--- src/rtl/divider_pkg.sv ---
// Shared types and constants for the 4-bit sequential restoring divider.
package divider_pkg;

  localparam int DIV_W    = 4;
  localparam int DIV_ITER = 4;

  localparam logic [DIV_W-1:0] DIV_ZERO_QUO = 4'hF;
  localparam logic [1:0]       CNT_LAST     = 2'd3;

  typedef enum logic [1:0] {
    ST_IDLE = 2'd0,
    ST_RUN  = 2'd1,
    ST_DONE = 2'd2
  } state_e;

  // A trial subtract succeeds when the shifted-out bit already exceeds D or no borrow occurred.
  function automatic logic trial_ok(input logic s_msb, input logic no_borrow);
    return s_msb | no_borrow;
  endfunction

endpackage

--- src/rtl/AdderSubtractor.sv ---
// 4-bit ripple adder/subtractor: AS=1 computes In1-In2 with Cout=1 meaning no borrow.
module AdderSubtractor (
  input  logic [3:0] In1,
  input  logic [3:0] In2,
  input  logic       AS,
  output logic [3:0] Result,
  output logic       Cout
);

  logic [4:0] carry_s;
  logic [3:0] in2_x_s;

  assign in2_x_s    = In2 ^ {4{AS}};
  assign carry_s[0] = AS;

  for (genvar i = 0; i < 4; i++) begin : g_fa
    assign Result[i]    = In1[i] ^ in2_x_s[i] ^ carry_s[i];
    assign carry_s[i+1] = (In1[i] & in2_x_s[i]) | (carry_s[i] & (In1[i] ^ in2_x_s[i]));
  end

  assign Cout = carry_s[4];

endmodule

--- src/rtl/seq_divider_ctrl.sv ---
// Sequential 4-bit restoring divider: one trial subtract per clock through a shared AdderSubtractor.
module seq_divider_ctrl
  import divider_pkg::*;
(
  input  logic             CLK,
  input  logic             RST_N,
  input  logic             START,
  input  logic [DIV_W-1:0] DIVIDEND,
  input  logic [DIV_W-1:0] DIVISOR,
  output logic             BUSY,
  output logic             DONE,
  output logic [DIV_W-1:0] QUOTIENT,
  output logic [DIV_W-1:0] REMAINDER,
  output logic             DIV_ZERO
);

  state_e           state_q;
  logic [1:0]       cnt_q;
  logic [DIV_W-1:0] r_q, q_q, d_q;
  logic [DIV_W-1:0] r_d, q_d;
  logic [DIV_W-1:0] quo_q, rem_q;
  logic             dz_q, busy_q, done_q;

  logic [DIV_W:0]   shift_s;
  logic [DIV_W-1:0] diff_s;
  logic             cout_s;
  logic             ok_s;

  assign shift_s = {r_q, q_q[DIV_W-1]};

  AdderSubtractor u_addsub (
    .In1    (shift_s[DIV_W-1:0]),
    .In2    (d_q),
    .AS     (1'b1),
    .Result (diff_s),
    .Cout   (cout_s)
  );

  assign ok_s = trial_ok(shift_s[DIV_W], cout_s);

  // Restore mux: keep the difference on success, otherwise the plain shifted remainder.
  always_comb begin
    r_d = shift_s[DIV_W-1:0];
    q_d = {q_q[DIV_W-2:0], ok_s};
    if (ok_s) begin
      r_d = diff_s;
    end else begin
      r_d = shift_s[DIV_W-1:0];
    end
  end

  // Control FSM with iteration counter, working registers and registered results.
  always_ff @(posedge CLK or negedge RST_N) begin
    if (!RST_N) begin
      state_q <= ST_IDLE;
      cnt_q   <= 2'd0;
      r_q     <= '0;
      q_q     <= '0;
      d_q     <= '0;
      quo_q   <= '0;
      rem_q   <= '0;
      dz_q    <= 1'b0;
      busy_q  <= 1'b0;
      done_q  <= 1'b0;
    end else begin
      case (state_q)
        ST_IDLE, ST_DONE: begin
          if (START) begin
            r_q   <= '0;
            q_q   <= DIVIDEND;
            d_q   <= DIVISOR;
            cnt_q <= 2'd0;
            if (DIVISOR != '0) begin
              state_q <= ST_RUN;
              busy_q  <= 1'b1;
              done_q  <= 1'b0;
            end else begin
              // Divide by zero bypasses the datapath entirely.
              state_q <= ST_DONE;
              busy_q  <= 1'b0;
              done_q  <= 1'b1;
              quo_q   <= DIV_ZERO_QUO;
              rem_q   <= DIVIDEND;
              dz_q    <= 1'b1;
            end
          end else begin
            state_q <= ST_IDLE;
            busy_q  <= 1'b0;
            done_q  <= 1'b0;
          end
        end
        ST_RUN: begin
          r_q   <= r_d;
          q_q   <= q_d;
          cnt_q <= cnt_q + 2'd1;
          if (cnt_q == CNT_LAST) begin
            state_q <= ST_DONE;
            busy_q  <= 1'b0;
            done_q  <= 1'b1;
            quo_q   <= q_d;
            rem_q   <= r_d;
            dz_q    <= 1'b0;
          end else begin
            state_q <= ST_RUN;
            busy_q  <= 1'b1;
            done_q  <= 1'b0;
          end
        end
        default: begin
          state_q <= ST_IDLE;
          cnt_q   <= 2'd0;
          busy_q  <= 1'b0;
          done_q  <= 1'b0;
        end
      endcase
    end
  end

  assign BUSY      = busy_q;
  assign DONE      = done_q;
  assign QUOTIENT  = quo_q;
  assign REMAINDER = rem_q;
  assign DIV_ZERO  = dz_q;

endmodule

--- config.mk ---
export PLATFORM = asap7
export DESIGN_NAME = seq_divider_ctrl
export DESIGN_NICKNAME = d
export VERILOG_FILES = /design/src/rtl/divider_pkg.sv /design/src/rtl/AdderSubtractor.sv /design/src/rtl/seq_divider_ctrl.sv
export SDC_FILE = /design/constraint.sdc
export NUM_CORES = 1
export LEC_CHECK = 0
export BUFFER_PORTS_ARGS = -buffer_cell BUFx4_ASAP7_75t_R
export CAP_MARGIN = 10
export CORE_MARGIN = 1
export CORE_UTILIZATION = 61
export CORNER = BC
export CTS_CLUSTER_SIZE = 16
export DETAILED_ROUTE_END_ITERATION = 8
export GPL_TIMING_DRIVEN = 0
export PLACE_DENSITY = 0.94
export SLEW_MARGIN = 10
export SYNTH_ARGS = -nofsm -noshare
export SYNTH_HDL_FRONTEND = slang
export SYNTH_HIERARCHICAL = 1
export SYNTH_MINIMUM_KEEP_SIZE = 0
export SYNTH_SLANG_ARGS = --single-unit
--- constraint.sdc ---
# times in ps, capacitances in fF
create_clock -name CLK -period 476 [get_ports CLK]
set_input_delay 95.2 -clock CLK [delete_from_list [all_inputs] [get_ports CLK]]
set_output_delay 95.2 -clock CLK [all_outputs]
set_load 2 [all_outputs]
==> results.py, run 1 <==
metrics = {
    "place": {
        "io_buffer_count": 21,
        "gp_congestion": 0.503,
        "hpwl_um": 266,
        "placedInstanceArea_um2": 24.0,
    },
    "timing": {
        "fin_crit_sh": 0.554,
        "fmax_mhz": 3790,
        "tns_ps": 0,
        "final-hold-violation-count": 0,
        "slew_headroom": 0.801,
        "worstMarginPinSlew_ps": 63.5,
        "finalCriticalPeriod_ps": 264,
        "finalMaxSlewViolations": 0,
        "setup_viol": 0,
        "clock_skew_ps": 3.77,
        "rsz0062_at_grt": "false",
    },
    "setup_path": {
        "required_ps": 499,
        "worstPathArrival_ps": 287,
        "crit_fanout": 6,
        "rrSetupSlack_ps": 212,
        "critPathKind": "flop to flop",
        "startpoint_type": "flop",
        "worst_setup_path_end_kind": "flop",
    },
    "finish": {
        "mostFrequentLayoutCell": "TIEHIx1",
        "layout.nets": 198,
        "seqCellArea_um2": 9.48,
        "synthToLayoutAreaGrowth_pct": 24.8,
        "drive_above_1_share": 0.295,
        "final_cell_mix": "TIEHIx1 (29), INVx1 (26), DFFASRHQNx1 (25), BUFx4 (21), AO21x1 (11)",
        "nFillCells": 151,
        "multi_input_area_um2": 8.16,
        "stdcell_area_um2": 24.3,
        "num_antenna_cells": 0,
    },
    "clock_tree": {
        "clock-sinks": 25,
        "cts.clk_slew.worst_paths_ps": 30,
        "htreeDepth": 1,
        "cts_setup_buffers": 0,
        "cts_max_path_buffers": 2,
        "ctsResizeCount": 0,
        "holdBufCountCts": 0,
        "clk_latency_ps": 37,
        "cts_tree": "built",
        "cts_root_buf": "BUFx2",
        "cts_buffers": 3,
    },
    "route": {
        "wl_m2_um": 119,
        "wl_um": 325,
        "drtIter0Drc": 19,
        "dr_wl_m3_um": 162,
        "wl_m4_um": 30,
        "wire_per_inst_um": 1.46,
        "ant_nets": 0,
        "top_layer": "M5",
        "vias": 1321,
        "drcViolationCount": 0,
        "drt-pass1-iter-count": 3,
        "viasPerCell": 5.92,
    },
    "logic_synthesis": {
        "yosys.area.top_type": "DFFASRHQNx1",
        "synthTopCellsByArea": "DFFASRHQNx1 (49%), INVx1 (5.8%), AO21x1 (4.9%), AO221x2 (4.1%), AND2x2 (3.1%)",
        "yosysWarnings": 33,
        "yosys.area_share.simple": 0.120,
        "synth-seq-area-share": 0.486,
        "syn_area_um2": 19.5,
        "synth_compound_area_frac": 0.232,
        "synth_top_cell_area_share": 0.486,
        "synth_fa_ha_area_frac": 0.0314,
        "yosys.area_share.xor_xnor": 0.0352,
        "synth_comb_area_leader": "compound AO/OA/AOI/OAI gates",
        "syn_inst": 130,
        "syn_area_per_cell_um2": 0.150,
        "synth_cell_types": 27,
        "synth_seq_cells": 25,
    },
    "floorplan": {
        "initial_core_util": 0.643,
        "io_pins": 22,
        "dieWidth_um": 7.65,
        "die_h_um": 7.65,
        "core_um2": 30.3,
        "rows": 20,
        "die-area_um2": 58.6,
    },
    "power_and_ir_drop": {
        "power.density_mw_per_mm2": 19400,
        "static-leakage-power_nw": 11.4,
        "ir_drop_v": 0.0117,
    },
    "global_routing": {
        "grt-ovfl-total": 0,
        "grt_pass1_vias": 1275,
        "grt_usage": 0.0739,
        "grt_first_pass_wirelength_um": 566,
        "grt_max_degree": 26,
    },
    "status": {
        "outcome": "finished clean",
    },
    "min_path": {
        "holdCritPathClass": "flop to flop",
    },
    "job": {
        "maxCapViolations": 0,
    },
}
==> synthesized netlist by cell type <==
cell type / count
XOR2x2: 1
OAI22x1: 1
INVx2: 1
AO21x1: 11
XNOR2x1: 2
BUFx6f: 2
OA21x2: 6
AO32x1: 4
AND2x2: 7
INVx8: 1
OR4x1: 1
AOI21x1: 2
BUFx3: 2
DFFASRHQNx1: 25
XOR2x1: 1
NOR2x1: 5
AO22x1: 1
AO221x2: 5
AOI22x1: 4
INVx1: 26
NAND2x1: 6
OA211x2: 3
NOR2x2: 1
OAI21x1: 2
TIEHIx1: 1
AND3x1: 6
FAx1: 3
==> metal layers <==
metal / track usage / up-vias
M6: 0 / 0
M7: 0 / -
M5: 0.0303 / 0
M2: 0.165 / 725
M4: 0.0184 / 13
M3: 0.149 / 86
M1: - / 497
==> where the power goes <==
group	internal, mW	switching [mW]
sequential	0.131	0.0232
clock	0.0113	0.0229
combinational	0.144	0.140
==> sequential cells by signal, summed over array words and instances, names as in the netlist <==
register,flops
DONE,1
QUOTIENT,4
state_q,1
q_q,4
cnt_q,2
r_q,4
d_q,4
REMAINDER,4
DIV_ZERO,1
==> metrics by stage <==
step	worst slack, ps	util	power [mW]	hold slack, ps	instances
floorplan	233	-	0.388	37.3	158
global placement	223	0.792	0.435	38.4	219
detailed placement	218	0.792	0.441	39.0	219
CTS	212	0.802	0.473	39.0	223
global route	203	0.802	0.490	40.3	223
finish	212	0.802	0.472	39.1	223
==> cell type report <==
cell class | count | area share
buffer | 4 | 0.0192
clock buffer | 4 | 0.0120
inverter | 28 | 0.0552
multi-input combinational | 72 | 0.336
sequential | 25 | 0.390
tap | 40 | 0.0480
tie | 29 | 0.0522
timing repair buffer | 21 | 0.0881
==> final timing paths <==
| kind | depth (start not counted) | start | to |
|---|---|---|---|
| max | 9 | q_q[3] | REMAINDER[1] |
| min in group asynchronous | 1 | RST_N | DIV_ZERO |
| min reg2reg | 1 | QUOTIENT[0] | QUOTIENT[0] |
| min | 1 | QUOTIENT[0] | QUOTIENT[0] |
| max in group asynchronous | 1 | RST_N | REMAINDER[2] |
| max reg2reg | 9 | q_q[3] | REMAINDER[1] |
==> worst max-delay path, stage by stage (launching register included) <==
cell and delay (ps):
DFFASRHQNx1 49, INVx1 15, NAND2x1 12, OA21x2 19, FAx1 19, FAx1 27, FAx1 32, NOR2x1 32
AO21x1 22, AO221x2 22
==> cells by family (layout without fill, tap and decap cells) <==
group           count (synthesis)  after routing
buf+inv                        32             57
flops                          25             25
fa+ha+maj                       3              3
other cells                     1             29
compound gates                 39             39
xor+xnor                        4              4
simple gates                   26             26
Note: power is estimated with default switching activity, not from simulation.
==> inputs of run 2 (changes only) <==
CORE_UTILIZATION = 57   (was 61)
PLACE_DENSITY = 0.89   (was 0.94)
clock period = 250 ps   (was 476 ps; I/O delays follow)
==> results.py, run 2 (synthesis results as in run 1) <==
metrics = {
    "timing": {
        "fin_crit_sh": 0.971,
        "final-hold-violation-count": 0,
        "slew_headroom": 0.858,
        "hold_slack_ps": 16.0,
        "finalMaxSlewViolations": 0,
        "rsz0062_at_grt": "false",
        "worstMarginPinSlew_ps": 45.6,
        "fmax_mhz": 4120,
        "clock_skew_ps": 3.12,
        "tns_ps": 0,
        "finalCriticalPeriod_ps": 243,
        "setup_viol": 0,
    },
    "setup_path": {
        "worstPathArrival_ps": 267,
        "slowest_stage": "DFFASRHQNx1",
        "cp.buffers_inverters": 2,
        "slowest_delay_ps": 50,
        "critPathMostFrequentCell": "FAx1",
        "path_cells": "INVx2 > NAND2x1 > OA21x2 > FAx1 > FAx1 > FAx1 > BUFx3 > NOR2x1 > AO21x1 > AO221x2",
        "worst_setup_path_end_kind": "flop",
        "crit_fanout": 5,
        "critPathKind": "flop to flop",
        "required_ps": 274,
        "cp_top_family": "adder cells",
        "startpoint_type": "flop",
    },
    "route": {
        "wire_per_inst_um": 1.43,
        "ant_nets": 0,
        "vias": 1328,
        "wl_um": 325,
        "drt-pass1-iter-count": 3,
        "viasPerCell": 5.82,
        "drtIter0Drc": 31,
        "drcViolationCount": 0,
    },
    "finish": {
        "mostFrequentLayoutCell": "TIEHIx1",
        "layout.nets": 201,
        "num_antenna_cells": 0,
        "stdcell_area_um2": 24.7,
        "synthToLayoutAreaGrowth_pct": 26.5,
        "drive_above_1_share": 0.312,
        "final_cell_mix": "TIEHIx1 (29), DFFASRHQNx1 (25), INVx1 (25), BUFx4 (21), AO21x1 (11)",
    },
    "clock_tree": {
        "clk_latency_ps": 36,
        "cts_tree": "built",
        "clock-sinks": 25,
        "cts_root_buf": "BUFx2",
        "cts_buffers": 3,
        "cts_max_path_buffers": 2,
        "holdBufCountCts": 0,
        "htreeDepth": 1,
        "cts.clk_slew.worst_paths_ps": 30,
    },
    "min_path": {
        "holdCritPathClass": "input pin to asynchronous set/reset pin",
    },
    "floorplan": {
        "die_h_um": 7.85,
        "dieWidth_um": 7.85,
        "io_pins": 22,
        "die-area_um2": 61.6,
        "rows": 21,
        "core_um2": 32.8,
        "initial_core_util": 0.595,
    },
    "global_routing": {
        "grt_first_pass_wirelength_um": 539,
        "grt_pass1_vias": 1146,
        "grt-ovfl-total": 0,
        "grt_usage": 0.0689,
        "grt_max_degree": 26,
    },
    "power_and_ir_drop": {
        "swShare": 0.390,
        "internal-power_mw": 0.561,
        "ir_drop_v": 0.0226,
        "pwr-share-seq": 0.319,
        "static-leakage-power_nw": 11.6,
        "power.density_mw_per_mm2": 37300,
        "clockPowerShare": 0.071,
        "power_switching_mw": 0.358,
        "p_comb_frac": 0.610,
    },
    "place": {
        "io_buffer_count": 21,
        "gp_congestion": 0.464,
        "hpwl_um": 259,
        "placedInstanceArea_um2": 24.1,
    },
    "status": {
        "outcome": "finished clean",
    },
    "job": {
        "maxCapViolations": 0,
    },
}
-- run 2: changes by cell type in the layout (fill, tap and decap cells not counted) --
cell	before	now
INVx2	1	2
BUFx3	2	5
INVx1	26	25
-- run 2: through the flow --
| step | total power [mW] | worst slack, ps | instances | utilization |
|---|---|---|---|---|
| 3_3_place_gp | 0.828 | -3.19 | 221 | 0.735 |
| 2_1_floorplan | 0.739 | 7.28 | 158 | - |
| 4_1_cts | 0.921 | 8.82 | 228 | 0.753 |
| 6_report | 0.919 | 7.23 | 228 | 0.753 |
| 3_5_place_dp | 0.838 | -6.43 | 221 | 0.735 |
| 5_1_grt | 0.948 | 1.56 | 228 | 0.753 |
-- run 2: worst paths after layout --
kind,startpoint,end,slack [ps],cells past startpoint
min reg2reg,QUOTIENT[0],QUOTIENT[0],39,1
min,RST_N,QUOTIENT[2],16,1
max,q_q[3],REMAINDER[2],7,10
max reg2reg,q_q[3],REMAINDER[2],7,10
max in group asynchronous,RST_N,r_q[2],219,1
min in group CLK,DIVISOR[2],DIV_ZERO,36,3
-- run 2: repair_timing --
action                                  4_1_cts  5_1_grt
resized for setup                             1        0
setup buffers                                 3        0
endpoints found under the setup margin        8        0
-- run 2: layout make-up --
type                    count  area (um^2)
plain buffers               4        0.467
clock buffers               4        0.292
multi-input cells          72         8.16
inverters                  28         1.36
well taps                  42         1.22
flip-flops and latches     25         9.48
tie cells                  29         1.27
fillers                   185         8.11
repair buffers             24         2.41
-- run 2: power groups by stage --
stage / registers, mW / logic, mW / clock network [mW]
3_3_place_gp: 0.296 / 0.532 / 0
2_1_floorplan: 0.293 / 0.446 / 0
4_1_cts: 0.293 / 0.562 / 0.0666
6_report: 0.293 / 0.561 / 0.0655
5_1_grt: 0.296 / 0.582 / 0.0697
3_5_place_dp: 0.298 / 0.540 / 0
-- run 2: metal layers --
layer / wire length [um] / track usage / up-vias / part of all wire
M5: 11 / 0.0216 / 0 / 0.034
M7: 0 / 0 / - / 0
M1: - / - / 503 / -
M4: 33 / 0.0243 / 16 / 0.10
M3: 167 / 0.140 / 87 / 0.51
M6: 0 / 0 / 0 / 0
M2: 112 / 0.154 / 722 / 0.34
==> inputs of run 3 (changes only) <==
MAX_ROUTING_LAYER = M5   (was not set)
REMOVE_ABC_BUFFERS = 1   (was not set)
==> results.py, run 3 (synthesis results as in run 1) <==
metrics = {
    "status": {
        "outcome": "finished clean",
    },
    "finish": {
        "instances_no_fill": 224,
        "seqCellArea_um2": 9.48,
        "nFillCells": 170,
        "num_antenna_cells": 0,
        "multi_input_area_um2": 8.22,
        "layout.nets": 197,
        "synthToLayoutAreaGrowth_pct": 24.5,
        "drive_above_1_share": 0.302,
        "final_cell_mix": "TIEHIx1 (29), DFFASRHQNx1 (25), INVx1 (25), BUFx4 (21), AO21x1 (11)",
        "mostFrequentLayoutCell": "TIEHIx1",
    },
    "floorplan": {
        "initial_core_util": 0.595,
        "rows": 21,
        "die-area_um2": 61.6,
        "dieWidth_um": 7.85,
        "io_pins": 22,
        "core_um2": 32.8,
        "die_h_um": 7.85,
    },
    "place": {
        "gp_congestion": 0.523,
        "dp_slack_ps": -6.23,
        "io_buffer_count": 21,
        "dp.cells": 217,
        "hpwl_um": 252,
    },
    "route": {
        "ant_nets": 0,
        "drt-pass1-iter-count": 2,
        "wl_um": 327,
        "vias": 1324,
        "viasPerCell": 5.91,
        "wire_per_inst_um": 1.46,
        "drcViolationCount": 0,
        "drtIter0Drc": 22,
    },
    "clock_tree": {
        "cts_tree": "built",
        "cts_root_buf": "BUFx2",
        "cts_buffers": 3,
        "clock-sinks": 25,
        "cts_max_path_buffers": 2,
        "holdBufCountCts": 0,
        "htreeDepth": 1,
        "clk_latency_ps": 39,
        "cts.clk_slew.worst_paths_ps": 35,
    },
    "power_and_ir_drop": {
        "power.density_mw_per_mm2": 37600,
        "power_mw": 0.913,
        "static-leakage-power_nw": 11.2,
        "ir_drop_v": 0.0252,
    },
    "timing": {
        "clock_skew_ps": 4.41,
        "slew_headroom": 0.747,
        "finalMaxSlewViolations": 0,
        "worstMarginPinSlew_ps": 80.9,
        "fin_ws_ps": 11.5,
        "setup_viol": 0,
        "rsz0062_at_grt": "false",
        "tns_ps": 0,
        "fin_crit_sh": 0.954,
        "final-hold-violation-count": 0,
        "fmax_mhz": 4190,
        "finalCriticalPeriod_ps": 238,
        "hold_slack_ps": 11.3,
    },
    "setup_path": {
        "critPathMostFrequentCell": "FAx1",
        "slowest_stage": "DFFASRHQNx1",
        "critPathKind": "flop to flop",
        "crit_fanout": 5,
        "path_cells": "INVx2 > NAND2x1 > OA21x2 > FAx1 > FAx1 > FAx1 > BUFx3 > NOR2x2 > AO21x1 > AO32x1",
        "startpoint_type": "flop",
        "worst_setup_path_end_kind": "flop",
        "crit_start": "q_q[3]",
        "slowest_delay_ps": 51,
        "r2r-start": "q_q[3]",
        "worstPathArrival_ps": 263,
        "required_ps": 274,
    },
    "global_routing": {
        "top_usage_layer": "M2",
        "grt_max_degree": 26,
        "use_m2": 0.150,
        "grt_pass1_vias": 1293,
        "m4_usage": 0.0160,
        "grt_first_pass_wirelength_um": 550,
        "grt_usage": 0.0925,
        "grt-ovfl-total": 0,
        "gr-usage-m3": 0.148,
    },
    "min_path": {
        "holdCritPathClass": "input pin to asynchronous set/reset pin",
    },
    "job": {
        "maxCapViolations": 0,
    },
}
run 3: changes by cell type in the layout (fill, tap and decap cells not counted):
cell    before  now
BUFx2        4    3
BUFx3        5    3
BUFx6f       2    0
INVx5        0    1
NOR2x1       5    4
NOR2x2       1    2
run 3: worst max-delay path, delay by kind of cell (launching register included):
kind	cells	cell delay, ps
and+or+nand+nor	2	22
adders and majority gates	3	63
DFF	1	51
buffers and inverters	2	31
AOI/OAI and AO/OA	3	55
run 3: worst paths after layout:
| path | to | slack [ps] | cells past startpoint |
|---|---|---|---|
| hold reg to reg | QUOTIENT[0] | 39 | 1 |
| min in group CLK | DIV_ZERO | 34 | 3 |
| setup reg to reg | r_q[3] | 12 | 10 |
| setup / recovery | r_q[3] | 12 | 10 |
| max in group asynchronous | r_q[3] | 220 | 1 |
| hold / removal | QUOTIENT[2] | 11 | 1 |
run 3: area by class of cell:
cell class,count,area share
Timing Repair Buffer,24,0.0991
Tap cell,42,0.0505
Clock inverter,1,0.00420
Tie cell,29,0.0523
Clock buffer,3,0.00901
Multi-Input combinational cell,72,0.339
Sequential cell,25,0.390
Inverter,28,0.0559
run 3: power by group:
group	internal, mW	total (mW)	switching (mW)	leakage [nW]
registers	0.249	0.310	0.0607	2.88
logic	0.280	0.533	0.254	8.09
clock network	0.0202	0.0701	0.0499	0.212
run 3: metrics by stage:
stage / area [um^2] / utilization
4_1_cts: 24.2 / 0.739
3_5_place_dp: 23.6 / 0.721
3_3_place_gp: 23.6 / 0.721
2_1_floorplan: 20.3 / -
5_1_grt: 24.3 / 0.741
6_report: 24.3 / 0.741
run 3: repair_timing:
action,in CTS,in global routing
setup buffers,3,0
pin swaps,3,2
endpoints found under the setup margin,8,7
gates resized for setup,1,1
run 3: routing by layer:
metal | vias up | part of all wire | routed length (um)
M7 | - | 0 | 0
M6 | 0 | 0 | 0
M5 | 0 | 0.055 | 18
M4 | 18 | 0.086 | 28
M3 | 80 | 0.51 | 168
M2 | 730 | 0.34 | 111
M1 | 496 | - | -
